### src/rtl/hazard_scheduler_pkg.sv
// Shared types and constants for the hazard scheduler and its random source.
package hazard_scheduler_pkg;

  localparam int          NUM_BOXES = 9;
  localparam logic [15:0] LFSR_TAPS = 16'hB400;

  typedef enum logic [2:0] {
    ST_IDLE = 3'd0,
    ST_PICK = 3'd1,
    ST_WARN = 3'd2,
    ST_FIRE = 3'd3,
    ST_GAP  = 3'd4
  } state_t;

  function automatic logic [15:0] lfsr_next(input logic [15:0] cur);
    return (cur >> 1) ^ (cur[0] ? LFSR_TAPS : 16'h0000);
  endfunction

endpackage

### src/rtl/hazard_scheduler_lfsr16.sv
// 16-bit Galois LFSR; free-running random source shared by random-event blocks.
module lfsr16
  import hazard_scheduler_pkg::*;
#(
  parameter logic [15:0] SEED = 16'hACE1
) (
  input  logic        clk,
  input  logic        rst,
  input  logic        en,
  output logic [15:0] state
);

  // LFSR state register
  always_ff @(posedge clk or posedge rst) begin
    if (rst) begin
      state <= SEED;
    end else if (en) begin
      state <= lfsr_next(state);
    end else begin
      state <= state;
    end
  end

endmodule

### src/rtl/hazard_scheduler.sv
// Hazard round sequencer: PICK -> WARN -> FIRE -> GAP, repeating while the game is active.
// Optional gold-box spawning is enabled by defining GOLD_SPAWN_EN.
module hazard_scheduler
  import hazard_scheduler_pkg::*;
#(
  parameter logic [15:0] LFSR_SEED  = 16'hACE1,
  parameter int          WARN_TICKS = 4,
  parameter int          FIRE_TICKS = 3,
  parameter int          GAP_TICKS  = 2,
  parameter int          MAX_FIRES  = 4
) (
  input  logic       clk,
  input  logic       rst,
  input  logic       tick,
  input  logic       start,
  input  logic       game_active,
  input  logic [1:0] level,
  output logic [8:0] warning_state,
  output logic [8:0] fire_state,
  output logic [8:0] gold_state,
  output logic       round_done
);

`ifdef GOLD_SPAWN_EN
  localparam logic GOLD_EN = 1'b1;
`else
  localparam logic GOLD_EN = 1'b0;
`endif

  localparam logic [7:0] WARN_LEN = 8'(WARN_TICKS);
  localparam logic [7:0] FIRE_LEN = 8'(FIRE_TICKS);
  localparam logic [7:0] GAP_LEN  = 8'(GAP_TICKS);
  localparam logic [3:0] MAX_F    = 4'(MAX_FIRES);

  state_t      state_r;
  logic [15:0] lfsr_s;
  logic [8:0]  mask_r;
  logic [8:0]  gold_r;
  logic        gold_found_r;
  logic [3:0]  count_r;
  logic [3:0]  target_r;
  logic [7:0]  tick_cnt_r;
  logic [7:0]  warn_len_r;

  logic [3:0]  idx_s;
  logic [8:0]  bit_s;
  logic        cand_ok_s;
  logic [3:0]  target_s;
  logic [7:0]  warn_len_s;
  logic [7:0]  len_s;
  logic        tick_done_s;

  lfsr16 #(.SEED(LFSR_SEED)) u_lfsr (
    .clk   (clk),
    .rst   (rst),
    .en    (1'b1),
    .state (lfsr_s)
  );

  // Candidate selection, level-derived round parameters and phase-end detection
  always_comb begin
    idx_s     = lfsr_s[3:0];
    bit_s     = 9'd1 << idx_s;
    cand_ok_s = (idx_s < 4'd9) && ((mask_r & bit_s) == 9'd0);
    target_s  = {2'b00, level} + 4'd1;
    if (target_s > MAX_F) begin
      target_s = MAX_F;
    end else begin
      target_s = target_s;
    end
    if (WARN_LEN > {6'd0, level}) begin
      warn_len_s = WARN_LEN - {6'd0, level};
    end else begin
      warn_len_s = 8'd1;
    end
    case (state_r)
      ST_WARN: len_s = warn_len_r;
      ST_FIRE: len_s = FIRE_LEN;
      ST_GAP:  len_s = GAP_LEN;
      default: len_s = 8'd1;
    endcase
    tick_done_s = tick && ((tick_cnt_r + 8'd1) == len_s);
  end

  // Round sequencer with registered mask outputs
  always_ff @(posedge clk or posedge rst) begin
    if (rst) begin
      state_r       <= ST_IDLE;
      mask_r        <= 9'd0;
      gold_r        <= 9'd0;
      gold_found_r  <= 1'b0;
      count_r       <= 4'd0;
      target_r      <= 4'd0;
      tick_cnt_r    <= 8'd0;
      warn_len_r    <= 8'd0;
      warning_state <= 9'd0;
      fire_state    <= 9'd0;
      gold_state    <= 9'd0;
      round_done    <= 1'b0;
    end else begin
      round_done <= 1'b0;
      if (!game_active) begin
        state_r       <= ST_IDLE;
        mask_r        <= 9'd0;
        gold_r        <= 9'd0;
        gold_found_r  <= 1'b0;
        count_r       <= 4'd0;
        tick_cnt_r    <= 8'd0;
        warning_state <= 9'd0;
        fire_state    <= 9'd0;
        gold_state    <= 9'd0;
      end else begin
        case (state_r)
          ST_IDLE: begin
            if (start) begin
              state_r      <= ST_PICK;
              mask_r       <= 9'd0;
              gold_r       <= 9'd0;
              gold_found_r <= 1'b0;
              count_r      <= 4'd0;
              target_r     <= target_s;
            end
          end
          ST_PICK: begin
            if (count_r != target_r) begin
              if (cand_ok_s) begin
                mask_r  <= mask_r | bit_s;
                count_r <= count_r + 4'd1;
              end
            end else if (GOLD_EN && !gold_found_r) begin
              // candidate check already excludes boxes in the fire mask
              if (cand_ok_s) begin
                gold_r       <= bit_s;
                gold_found_r <= 1'b1;
              end
            end else begin
              state_r       <= ST_WARN;
              tick_cnt_r    <= 8'd0;
              warn_len_r    <= warn_len_s;
              warning_state <= mask_r;
              fire_state    <= 9'd0;
              gold_state    <= gold_r;
            end
          end
          ST_WARN: begin
            if (tick_done_s) begin
              state_r       <= ST_FIRE;
              tick_cnt_r    <= 8'd0;
              warning_state <= 9'd0;
              fire_state    <= mask_r;
            end else if (tick) begin
              tick_cnt_r <= tick_cnt_r + 8'd1;
            end
          end
          ST_FIRE: begin
            if (tick_done_s) begin
              state_r    <= ST_GAP;
              tick_cnt_r <= 8'd0;
              fire_state <= 9'd0;
              gold_state <= 9'd0;
              round_done <= 1'b1;
            end else if (tick) begin
              tick_cnt_r <= tick_cnt_r + 8'd1;
            end
          end
          ST_GAP: begin
            if (tick_done_s) begin
              state_r      <= ST_PICK;
              tick_cnt_r   <= 8'd0;
              mask_r       <= 9'd0;
              gold_r       <= 9'd0;
              gold_found_r <= 1'b0;
              count_r      <= 4'd0;
              target_r     <= target_s;
            end else if (tick) begin
              tick_cnt_r <= tick_cnt_r + 8'd1;
            end
          end
          default: begin
            state_r <= ST_IDLE;
          end
        endcase
      end
    end
  end

endmodule

### config.mk
export PLATFORM = ihp-sg13g2
export DESIGN_NAME = hazard_scheduler
export DESIGN_NICKNAME = d
export VERILOG_FILES = /design/src/rtl/hazard_scheduler_pkg.sv /design/src/rtl/hazard_scheduler_lfsr16.sv /design/src/rtl/hazard_scheduler.sv
export SDC_FILE = /design/constraint.sdc
export NUM_CORES = 1
export LEC_CHECK = 0
export ABC_AREA = 1
export BUFFER_PORTS_ARGS = -buffer_cell sg13g2_buf_2
export CELL_PAD_IN_SITES_DETAIL_PLACEMENT = 1
export CELL_PAD_IN_SITES_GLOBAL_PLACEMENT = 1
export CORE_MARGIN = 17
export CORE_UTILIZATION = 45
export DETAILED_ROUTE_END_ITERATION = 6
export GPL_ROUTABILITY_DRIVEN = 0
export HOLD_SLACK_MARGIN = 0.08
export PLACE_DENSITY = 0.86
export SYNTH_ARGS = -nofsm -noshare
export SYNTH_HDL_FRONTEND = slang
export SYNTH_SLANG_ARGS = --single-unit
### constraint.sdc
create_clock -name clk -period 2.3 [get_ports clk]
set_input_delay 0.46 -clock clk [delete_from_list [all_inputs] [get_ports clk]]
set_output_delay 0.46 -clock clk [all_outputs]
set_load 0.005 [all_outputs]
Word-level counts from Yosys, hierarchy flattened
Cells that the tools add are included.
{"block": "word_totals", "ff_bits": 89, "inputBits": 7, "output_inout_bits": 28, "elab_cells": 105}
{"block": "op_classes", "add_sub_neg": 4, "n_lt_le_gt_ge": 2, "n_eq_ne": 22, "shift": 1, "muxes": 45, "bitwise": 4, "reduce_logical": 15}
{"operator": "two-way mux 9 bit", "n": 13}
{"operator": "one-hot mux 9 bit (2 select lines)", "n": 3}
{"operator": "one-hot mux 9 bit (3 select lines)", "n": 2}
{"operator": "two-way mux 8 bit", "n": 4}
{"operator": "two-way mux 4 bit", "n": 7}
{"operator": "one-hot mux 8 bit (3 select lines)", "n": 1}
{"operator": "two-way mux 3 bit", "n": 7}
{"operator": "inequality test 3 bit, second input constant", "n": 7}
{"operator": "two-way mux 16 bit", "n": 1}
{"operator": "one-hot mux 8 bit (2 select lines)", "n": 1}
{"operator": "XOR 15 x 16 -> 16 bit", "n": 1}
{"operator": "one-hot mux 3 bit (5 select lines)", "n": 1}
{"operator": "AND reduction 3 bit", "n": 5}
{"operator": "one-hot mux 4 bit (3 select lines)", "n": 1}
{"operator": "AND reduction 5 bit", "n": 2}
{"operator": "AND 9 bit", "n": 1}
{"operator": "zero test 9 bit", "n": 1}
{"operator": "inequality test 3 x 1 -> 1 bit, second input constant", "n": 3}
{"operator": "bitwise OR 9 bit", "n": 1}
{"operator": "left shift 1 x 4 -> 9 bit, first input constant", "n": 1}
{"operator": "adder 8 x 1 -> 8 bit, second input constant", "n": 1}
{"operator": "== test 8 bit", "n": 1}
{"operator": "inequality test 4 x 1 -> 1 bit, second input constant", "n": 2}
{"operator": "one-hot mux 4 bit (2 select lines)", "n": 1}
{"operator": "19 further kinds", "n": 25}

Longest topological paths before layout
Gate-level depths: netlist of the first run.
{"block": "depth", "word_depth": 8, "mapped_depth": 17}

Modules after synthesis
A second synthesis of the first run with hierarchy kept.
{"block": "unflattened", "cells_unflattened": 448, "area_unflattened_um2": 6488.2}
{"mod": "hazard_scheduler", "n_inst": 1, "cells_each": 379, "area_per_inst_um2": 5192.7}
{"mod": "lfsr16", "n_inst": 1, "cells_each": 69, "area_per_inst_um2": 1295.5}

Worst setup path before layout of the first run
No wires, ideal clock.
{"block": "synth_path", "path_kind": "register -> register", "from": "register tick_cnt_r[0]", "to": "register count_r[0]", "arrival_time_ps": 1457, "required_time_ps": 2182, "path_slack_ps": 724, "path_stages_with_launch": 14, "synth_period_minus_slack_ps": 1576, "path_cell_list": "dfrbpq_1 -> nand3_1 -> nor3_2 -> nand3_1 -> xor2_1 -> nand3_1 -> buf_4 -> nand2b_1 -> nand3_1 -> buf_4 -> nand2_2 -> buf_8 -> nand2_2 -> nand2_2"}
{"block": "synth_via", "elab_chain_len": 5}
{"element": "from (decl)", "line": "hazard_scheduler.sv:42", "rtl": "logic [7:0] tick_cnt_r;"}
{"element": "from (signal assigned)", "line": "hazard_scheduler.sv:152", "rtl": "tick_cnt_r <= tick_cnt_r + 8'd1;"}
{"element": "from (signal assigned)", "line": "hazard_scheduler.sv:163", "rtl": "tick_cnt_r <= tick_cnt_r + 8'd1;"}
{"element": "from (signal assigned)", "line": "hazard_scheduler.sv:176", "rtl": "tick_cnt_r <= tick_cnt_r + 8'd1;"}
{"element": "adder 8 x 1 -> 8 bit", "line": "hazard_scheduler.sv:82", "rtl": "tick_done_s = tick && ((tick_cnt_r + 8'd1) == len_s);"}
{"element": "== test 8 bit", "line": "hazard_scheduler.sv:82"}
{"element": "logical AND 1 bit", "line": "hazard_scheduler.sv:82"}
{"element": "inequality test 3 bit (no line)"}
{"element": "AND reduction 5 bit (no line)"}
{"element": "to (signal assigned)", "line": "hazard_scheduler.sv:128", "rtl": "count_r <= count_r + 4'd1;"}
{"element": "to (decl)", "line": "hazard_scheduler.sv:40", "rtl": "logic [3:0] count_r;"}
Every way passes these cells.
A chain may end at the register's enable or synchronous reset.

Worst setup path in the final report of the first run
{"block": "layout_path", "from": "register tick_cnt_r[0]", "to": "register mask_r[4]"}
{"block": "layout_via", "elab_chain_len": 5}
{"element": "adder 8 x 1 -> 8 bit", "line": "hazard_scheduler.sv:82"}
{"element": "== test 8 bit", "line": "hazard_scheduler.sv:82"}
{"element": "logical AND 1 bit", "line": "hazard_scheduler.sv:82"}
{"element": "inequality test 3 bit (no line)"}
{"element": "AND reduction 5 bit (no line)"}
{"element": "to (signal assigned)", "line": "hazard_scheduler.sv:127", "rtl": "mask_r <= mask_r | bit_s;"}
{"element": "to (decl)", "line": "hazard_scheduler.sv:37", "rtl": "logic [8:0] mask_r;"}
Every way passes these cells.

==> impl_metrics.py, run 1 <==
metrics = {
    "floorplan": {
        "fp.dieH_um": 150,
        "nWellTaps": 0,
        "num_rows": 30,
        "pin_count": 35,
        "design.die.area_um2": 22400,
        "die_w_um": 150,
        "start_util": 0.460,
        "core_um2": 13100,
    },
    "clocking": {
        "cts_resized": 0,
        "postCtsSetupBuffers": 0,
        "cts_hold_buf": 0,
        "cts_sinks": 65,
        "clk_path_buf_depth": 2,
        "cts-root-buf": "buf_4",
        "clkTransAtPathRegs_ns": 0.03,
        "cts_inserted_buffers": 17,
        "cts-htree-levels": 4,
        "clk_latency_ns": 0.34,
        "cts_tree": "built",
    },
    "logic_synthesis": {
        "synth.avg_cell_area_um2": 14.9,
        "synth_ff_type": "dfrbpq_1",
        "synth_seq_cells": 65,
        "synth_commonest_cells": "95 x nand2_1, 65 x dfrbpq_1, 46 x nand3_1",
        "netlist_top_cells_area": "dfrbpq_1 53%, nand2_1 11%, nand3_1 6.9%, nor2_1 5.1%, nand2_2 4.0%",
        "synth_cell_types": 24,
        "seq_area_frac_synth": 0.530,
        "synth_largest_area_cell": "dfrbpq_1",
        "synth_top_area_share": 0.530,
        "yosys.cell_count.top_type": "nand2_1",
        "yosys_warnings": 1,
        "syn_inst": 404,
        "synth_area_um2": 6010,
    },
    "place": {
        "place_ws_ns": 0.345,
        "portBuffers": 25,
        "hpwl_um": 8010,
    },
    "setup_path": {
        "crit_top_cell": "nand3_1",
        "start_kind": "flip-flop",
        "rr_startpoint": "tick_cnt_r[0]",
        "critPathMaxStageDelay_ns": 0.24,
        "critPathLaunch": "tick_cnt_r[0]",
        "cp.required_ns": 2.52,
        "cp_slowest_cell": "dfrbpq_1",
        "path_max_fanout": 8,
        "critical_path_arrival_ns": 2.17,
        "critical_path_buf_inv_count": 1,
        "path_cells": "nand3_1 -> nor3_2 -> nand3_1 -> xor2_1 -> nand3_1 -> nand2b_1 -> nand3_1 -> nand2_2 -> buf_4 -> nand2_2 -> nand2_2",
        "worstSetupEndpointType": "flip-flop",
        "critPathTopFamily": "simple AND/OR/NAND/NOR gates",
        "crit_type": "flip-flop to flip-flop",
    },
    "status": {
        "violations": "fanout limit",
        "run_status": "finished with violations",
    },
    "cells_and_area": {
        "antennaDiodeCount": 0,
        "nNetsFinal": 468,
        "synthToLayoutAreaGrowth_pct": 12.7,
        "drive_gt1_frac": 0.148,
    },
    "grt": {
        "antenna_found_initial": 0,
        "grt.total_usage": 0.0701,
        "grt-ovfl-total": 0,
        "grt_max_degree": 17,
        "grt_pass1_wl_um": 17600,
        "grt_pass1_vias": 2900,
    },
    "sta": {
        "fin_crit_ns": 1.95,
        "drv_fanout": 1,
        "rsz0062_at_grt": "false",
        "finalSetupTns_ns": 0,
        "setup_viol": 0,
        "timing.final.crit_share": 0.849,
        "max_freq_mhz": 512,
        "tightest_slew_ns": 0.264,
        "relSlewSlack": 0.895,
        "drv_slew": 0,
        "finalHoldViolCount": 0,
        "fin_skew_ns": 0.00536,
        "fin_ws_ns": 0.348,
    },
    "detailed_routing": {
        "metal3_length_um": 4490,
        "wl_metal4_um": 70,
        "wl_um": 10500,
        "metal2_length_um": 5930,
        "drcViolationCount": 0,
        "wire_per_inst_um": 22.1,
        "antenna_left": 0,
        "drtIter0Drc": 140,
        "dr_total_vias": 2654,
        "via_per_inst": 5.60,
        "drtPass1Iterations": 4,
    },
    "power": {
        "ir_drop_mv": 6.41,
        "power_density_nw_per_um2": 468,
        "p_total_mw": 3.17,
        "leakagePower_nw": 374,
    },
    "hold_path": {
        "hold_start": "u_lfsr.state[9]",
        "hp-class": "flip-flop to flip-flop",
    },
    "job": {
        "cap_violations": 0,
    },
}
stage by stage:
| step | hold WS, ns | utilization | std cells | instance area, um^2 |
|---|---|---|---|---|
| final | 0.198 | 0.518 | 474 | 6770 |
| after global routing | 0.206 | 0.518 | 474 | 6770 |
| after floorplan | 0.184 | - | 412 | 6060 |
| after CTS | 0.202 | 0.518 | 474 | 6770 |
| after global placement | 0.187 | 0.482 | 442 | 6300 |
| after detailed placement | 0.186 | 0.482 | 442 | 6300 |
power by group:
| part | switching (mW) | internal, mW |
|---|---|---|
| Clock | 0.346 | 0.544 |
| Sequential | 0.0547 | 1.65 |
| Combinational | 0.388 | 0.188 |
| Total | 0.789 | 2.38 |
registers in the layout, indices dropped and copies added (netlist names):
signal,flops
state_r,3
target_r,3
mask_r,9
warn_len_r,3
count_r,4
fire_state,9
round_done,1
u_lfsr.state,16
warning_state,9
tick_cnt_r,8
logic make-up (layout without fill, tap and decap cells):
kind of cell / count (synthesis) / count (layout) / synth area share
and+or+nand+nor: 230 / 230 / 0.315
DFF: 65 / 65 / 0.530
buffers and inverters: 58 / 120 / 0.0674
AOI/OAI and AO/OA: 40 / 40 / 0.0613
xor gates and xnor gates: 9 / 9 / 0.0218
other: 1 / 9 / 0.00121
muxes: 1 / 1 / 0.00302
layer usage:
layer	part of all wire	track usage
Metal2	0.57	0.183
Metal3	0.43	0.106
Metal5	0	0
Metal4	0.0067	0
worst reg2reg max path: stages, from the launching register on:
cell and delay (ns):
dfrbpq_1 0.24, nand3_1 0.21, nor3_2 0.18, nand3_1 0.18
xor2_1 0.16, nand3_1 0.12, nand2b_1 0.11, nand3_1 0.21
nand2_2 0.16, buf_4 0.17, nand2_2 0.06, nand2_2 0.03
cell usage in the layout (no fill, tap or decap), drive strengths merged, types with 16 or more instances in the layout:
| master | n |
|---|---|
| buf | 69 |
| nand2 | 117 |
| dfrbpq | 65 |
| a21oi | 16 |
| nor2 | 42 |
| inv | 51 |
| o21ai | 23 |
| nand3 | 46 |
area by class of cell:
class                           instances  area [um^2]
Clock inverter                         15         81.6
Multi-Input combinational cell        280         2410
Inverter                               36          198
Fill cell                             943         6290
Tie cell                                9         65.3
Sequential cell                        65         3180
Timing Repair Buffer                   52          439
Clock buffer                           17          392
worst paths after layout:
kind	to	slack, ns	cells after the start
worst max-delay path	mask_r[4]	0.35	11
worst min register to register	u_lfsr.state[8]	0.20	0
min in group asynchronous	mask_r[4]	0.47	2
max in group asynchronous	tick_cnt_r[5]	1.26	4
worst min-delay path	u_lfsr.state[8]	0.20	0
worst max register to register	mask_r[4]	0.35	11
No activity file was read; power rests on OpenSTA's default activity.
==> inputs of run 2 (changes only) <==
--- a/config.mk
+++ b/config.mk
@@ -10,11 +10,11 @@
 export CELL_PAD_IN_SITES_DETAIL_PLACEMENT = 1
 export CELL_PAD_IN_SITES_GLOBAL_PLACEMENT = 1
 export CORE_MARGIN = 17
-export CORE_UTILIZATION = 45
+export CORE_UTILIZATION = 42
 export DETAILED_ROUTE_END_ITERATION = 6
 export GPL_ROUTABILITY_DRIVEN = 0
 export HOLD_SLACK_MARGIN = 0.08
-export PLACE_DENSITY = 0.86
+export PLACE_DENSITY = 0.84
 export SYNTH_ARGS = -nofsm -noshare
 export SYNTH_HDL_FRONTEND = slang
 export SYNTH_SLANG_ARGS = --single-unit
==> constraint.sdc (replaced) <==
create_clock -name clk -period 1.75 [get_ports clk]
set_input_delay 0.35 -clock clk [delete_from_list [all_inputs] [get_ports clk]]
set_output_delay 0.35 -clock clk [all_outputs]
set_load 0.005 [all_outputs]
==> run 2 against run 1 <==
  * The flow still finishes with violations (fanout limit)
  * Setup slack lost 0.32 ns
  * Clock skew about the same
  * First-iteration DRC count increased by 29%
  * Routed wire length increased by 5.2%
  * Sequential share of layout area decreased by 1.9 points
  * Critical path type unchanged
  * Global-route usage fell by 0.41 points
  * Clock power rose by 30%
  * Total power rose by 37%
  * Sequential power rose by 32%
==> impl_metrics.py, run 2 (same netlist as run 1, synthesis figures left out) <==
metrics = {
    "sta": {
        "fin_crit_ns": 1.73,
        "finalSetupTns_ns": 0,
        "fin_skew_ns": 0.00578,
        "finalHoldViolCount": 0,
        "relSlewSlack": 0.903,
        "drv_slew": 0,
        "fin_ws_ns": 0.0240,
        "timing.final.crit_share": 0.986,
        "drv_fanout": 1,
        "holdWs_ns": 0.194,
        "setup_viol": 0,
        "rsz0062_at_grt": "true",
        "tightest_slew_ns": 0.244,
        "max_freq_mhz": 579,
    },
    "place": {
        "post-place-cells": 449,
        "dpl_cell_area_um2": 6350,
        "hpwl_um": 8210,
        "portBuffers": 25,
        "place_ws_ns": -0.0480,
    },
    "floorplan": {
        "start_util": 0.431,
        "core_um2": 13900,
        "design.die.area_um2": 23600,
        "num_rows": 31,
        "nWellTaps": 0,
        "pin_count": 35,
        "fp.dieH_um": 154,
        "die_w_um": 154,
    },
    "power": {
        "leakagePower_nw": 411,
        "power_density_nw_per_um2": 614,
        "ir_drop_mv": 12.5,
        "p_total_mw": 4.35,
    },
    "setup_path": {
        "crit_type": "flip-flop to flip-flop",
        "start_kind": "flip-flop",
        "worstSetupEndpointType": "flip-flop",
        "cp.required_ns": 1.96,
        "path_max_fanout": 4,
        "critical_path_arrival_ns": 1.94,
    },
    "detailed_routing": {
        "metal2_length_um": 5800,
        "dr_total_vias": 2820,
        "drtPass1Iterations": 4,
        "metal3_length_um": 4990,
        "top_layer": "Metal4",
        "drtIter0Drc": 181,
        "wl_metal4_um": 238,
        "via_per_inst": 5.66,
        "antenna_left": 0,
        "wire_per_inst_um": 22.2,
        "drcViolationCount": 0,
        "wl_um": 11000,
    },
    "grt": {
        "antenna_found_initial": 0,
        "grt.total_usage": 0.0660,
        "grt_max_degree": 17,
        "grt_pass1_vias": 2997,
        "grt-ovfl-total": 0,
        "grt_pass1_wl_um": 18100,
    },
    "cells_and_area": {
        "nNetsFinal": 492,
        "largest_register": "u_lfsr.state",
        "post-route-util": 0.507,
        "synthToLayoutAreaGrowth_pct": 17.8,
        "stdcell_area_um2": 7080,
        "antennaDiodeCount": 0,
        "largest_reg_flops": 16,
        "layout_commonest_cell": "nand2_1",
        "fillerInstances": 986,
        "drive_gt1_frac": 0.205,
        "instances_no_fill": 498,
        "final_cell_mix": "86 x nand2_1, 60 x dfrbpq_1, 50 x inv_1",
    },
    "clocking": {
        "cts_sinks": 65,
        "clk_latency_ns": 0.33,
        "clk_path_buf_depth": 2,
        "cts_tree": "built",
        "clkTransAtPathRegs_ns": 0.04,
        "cts_inserted_buffers": 17,
        "cts-root-buf": "buf_4",
        "cts_hold_buf": 0,
        "cts-htree-levels": 4,
    },
    "job": {
        "cap_violations": 0,
    },
    "status": {
        "violations": "fanout limit",
        "run_status": "finished with violations",
    },
    "hold_path": {
        "hp-class": "flip-flop to flip-flop",
    },
}
-- run 2: cell types whose count changed in the layout (fill, tap and decap cells not counted), sizes merged --
cell / delta
buf: +24
-- run 2: worst paths after layout --
kind	startpoint	end	slack, ns	depth (start not counted)
max reg2reg	tick_cnt_r[0]	state_r[0]	0.02	12
min	u_lfsr.state[6]	u_lfsr.state[5]	0.19	0
min in group asynchronous	rst	fire_state[5]	0.35	2
max in group asynchronous	rst	tick_cnt_r[1]	0.99	4
min reg2reg	u_lfsr.state[6]	u_lfsr.state[5]	0.19	0
max	tick_cnt_r[0]	state_r[0]	0.02	12
-- run 2: what timing repair did --
action                     CTS  global route
hold endpoints to repair     0             0
cloned                       0             0
resized for setup            3            30
pin swaps                    3            15
setup buffers                4            13
setup endpoints to repair   26            45
-- run 2: power by group --
| part | internal [mW] | total (mW) | switching [mW] |
|---|---|---|---|
| Sequential | 2.17 | 2.24 | 0.0685 |
| Clock | 0.714 | 1.16 | 0.446 |
| Combinational | 0.360 | 0.947 | 0.587 |
| Total | 3.24 | 4.35 | 1.10 |
-- run 2: critical path, cell delays in order, from the launching register on --
cell,delay [ns]
dfrbpq_2,0.20
nand3_1,0.12
nor3_2,0.13
nand3_1,0.19
xor2_1,0.15
nand3_1,0.17
nand3_1,0.09
nand2_1,0.07
nor2b_2,0.15
buf_1,0.11
buf_1,0.07
nand3_1,0.10
nand2_1,0.06
-- run 2: layout make-up --
class | count | area (um^2) | share of cell area
sequential | 65 | 3190 | 0.451
multi-input combinational | 280 | 2460 | 0.347
timing repair buffer | 76 | 688 | 0.0972
clock buffer | 17 | 392 | 0.0554
inverter | 36 | 198 | 0.0279
clock inverter | 15 | 81.6 | 0.0115
tie | 9 | 65.3 | 0.00923
-- run 2: metal layers --
metal,global-route usage,vias to the layer above
Metal1,-,1499
Metal4,0,0
Metal3,0.108,40
Metal5,0,-
Metal2,0.162,1281
==> inputs of run 3 (changes only) <==
--- a/config.mk
+++ b/config.mk
@@ -11,10 +11,12 @@
 export CELL_PAD_IN_SITES_GLOBAL_PLACEMENT = 1
 export CORE_MARGIN = 17
 export CORE_UTILIZATION = 42
+export CTS_CLUSTER_DIAMETER = 60
 export DETAILED_ROUTE_END_ITERATION = 6
 export GPL_ROUTABILITY_DRIVEN = 0
 export HOLD_SLACK_MARGIN = 0.08
-export PLACE_DENSITY = 0.84
+export PLACE_DENSITY_LB_ADDON = 0.1
+export SETUP_SLACK_MARGIN = 0.15
 export SYNTH_ARGS = -nofsm -noshare
 export SYNTH_HDL_FRONTEND = slang
 export SYNTH_SLANG_ARGS = --single-unit
==> run 3 against run 2 <==
  * The flow finishes with violations (fanout limit, setup timing)
  * Global-route usage up 0.81 points
  * Sequential power about the same
  * Sequential cell count unchanged
  * Sequential share of layout area shrank 2.6 points
  * Worst hold slack worse by 0.0072 ns
  * Cell count rose by 7.2%
  * Total power increased by 5.2%
  * Non-clock buffer count increased by 36
  * Via count increased by 4.2%
  * Core utilization grew 3.1 points
  * Routed wire length grew 9.7%
  * Largest power group unchanged
  * Highest routed layer unchanged
==> impl_metrics.py, run 3 (same netlist as run 1, synthesis figures left out) <==
metrics = {
    "power": {
        "power_density_nw_per_um2": 609,
        "ir_drop_mv": 7.57,
        "leakagePower_nw": 391,
    },
    "place": {
        "portBuffers": 25,
        "hpwl_um": 8290,
        "place_ws_ns": 0.00865,
    },
    "setup_path": {
        "critical_path_arrival_ns": 1.98,
        "path_max_fanout": 4,
        "critPathTopFamily": "simple AND/OR/NAND/NOR gates",
        "crit_type": "flip-flop to flip-flop",
        "crit_top_cell": "nand2_1",
        "worstSetupEndpointType": "flip-flop",
        "start_kind": "flip-flop",
        "critPathMaxStageDelay_ns": 0.20,
        "cp_slowest_cell": "dfrbpq_2",
        "critical_path_buf_inv_count": 2,
        "cp.required_ns": 1.97,
        "path_cells": "buf_1 -> nand2_1 -> xnor2_1 -> nand2_1 -> nand2_1 -> nor2_1 -> nand2_1 -> nor2b_1 -> nand3_1 -> nand2b_1 -> nand3_1 -> buf_2 -> nand2_1 -> nand2_1 -> nand2_1",
    },
    "status": {
        "run_status": "finished with violations",
        "violations": "fanout limit, setup timing",
    },
    "detailed_routing": {
        "wire_per_inst_um": 22.7,
        "dr_total_vias": 2939,
        "antenna_left": 0,
        "via_per_inst": 5.50,
        "drtPass1Iterations": 4,
        "wl_um": 12100,
        "drtIter0Drc": 140,
        "drcViolationCount": 0,
    },
    "clocking": {
        "cts-root-buf": "buf_4",
        "clk_latency_ns": 0.34,
        "cts_sinks": 65,
        "cts_inserted_buffers": 17,
        "cts-htree-levels": 4,
        "clk_path_buf_depth": 2,
        "clkTransAtPathRegs_ns": 0.03,
        "cts_tree": "built",
    },
    "grt": {
        "grt_pass1_wl_um": 19800,
        "grt_max_degree": 17,
        "grt-ovfl-total": 0,
        "antenna_found_initial": 0,
        "use_metal3": 0.114,
        "grt_pass1_vias": 3194,
        "grt-busiest-layer": "Metal2",
        "metal2_usage": 0.190,
        "grt.total_usage": 0.0741,
        "use_metal4": 0.00136,
    },
    "cells_and_area": {
        "synthToLayoutAreaGrowth_pct": 25.0,
        "drive_gt1_frac": 0.238,
        "largest_register": "u_lfsr.state",
        "largest_reg_flops": 16,
        "layout_commonest_cell": "nand2_1",
        "antennaDiodeCount": 0,
        "nNetsFinal": 528,
        "post-route-util": 0.538,
        "final_cell_mix": "72 x nand2_1, 61 x dfrbpq_1, 61 x buf_1",
    },
    "floorplan": {
        "num_rows": 31,
        "nWellTaps": 0,
        "design.die.area_um2": 23600,
        "die_w_um": 154,
        "start_util": 0.431,
        "pin_count": 35,
        "core_um2": 13900,
        "fp.dieH_um": 154,
    },
    "sta": {
        "drv_slew": 0,
        "relSlewSlack": 0.906,
        "setup_viol": 1,
        "finalSetupTns_ns": -0.0152,
        "max_freq_mhz": 566,
        "fin_crit_ns": 1.77,
        "holdWs_ns": 0.186,
        "finalHoldViolCount": 0,
        "rsz0062_at_grt": "true",
        "tightest_slew_ns": 0.235,
        "fin_skew_ns": 0.00528,
        "timing.final.crit_share": 1.01,
        "drv_fanout": 1,
        "fin_ws_ns": -0.0152,
    },
    "hold_path": {
        "hp-class": "input pin to flip-flop",
    },
    "job": {
        "cap_violations": 0,
    },
}
## run 3: changes by cell type in the layout (fill, tap and decap cells not counted), sizes merged
| cell | delta |
|---|---|
| buf | +36 |
## run 3: repair_timing
item / in CTS / in global routing
hold buffers: 0 / 0
pin swaps: 9 / 31
setup endpoints to repair: 45 / 45
hold endpoints to repair: 0 / 0
setup buffers: 40 / 10
resized for setup: 18 / 42
## run 3: area by class of cell
cell class,instances,area [um^2]
clock buffer,17,392
clock inverter,15,81.6
fill,981,6440
inverter,36,200
multi-input combinational,280,2520
sequential,65,3190
tie,9,65.3
timing repair buffer,112,1060
## run 3: path summary, 6_finish.rpt
| kind | cells past startpoint | endpoint | from | slack, ns |
|---|---|---|---|---|
| min in group asynchronous | 2 | u_lfsr.state[3] | rst | 0.28 |
| setup reg to reg | 15 | state_r[1] | tick_cnt_r[1] | -0.02 |
| max in group asynchronous | 4 | fire_state[7] | rst | 0.99 |
| hold reg to reg | 0 | u_lfsr.state[5] | u_lfsr.state[6] | 0.19 |
| hold / removal | 2 | target_r[0] | level[0] | 0.19 |
| setup / recovery | 15 | state_r[1] | tick_cnt_r[1] | -0.02 |
## run 3: metal layers
| layer | vias up | routed length [um] |
|---|---|---|
| Metal5 | - | 0 |
| Metal4 | 0 | 151 |
| Metal3 | 29 | 5230 |
| Metal2 | 1330 | 6720 |
| Metal1 | 1580 | - |
## run 3: metrics by stage
stage | std cells | total power, mW | area (um^2)
after global placement | 452 | 3.06 | 6380
after floorplan | 412 | 2.84 | 6070
after CTS | 524 | 4.39 | 7230
after detailed placement | 452 | 3.08 | 6380
final | 534 | 4.57 | 7510
after global routing | 534 | 4.81 | 7510
## run 3: where the power goes
| group | total (mW) | switching, mW | internal (mW) |
|---|---|---|---|
| registers | 2.23 | 0.0575 | 2.17 |
| clock network | 1.18 | 0.465 | 0.715 |
| logic | 1.17 | 0.651 | 0.514 |
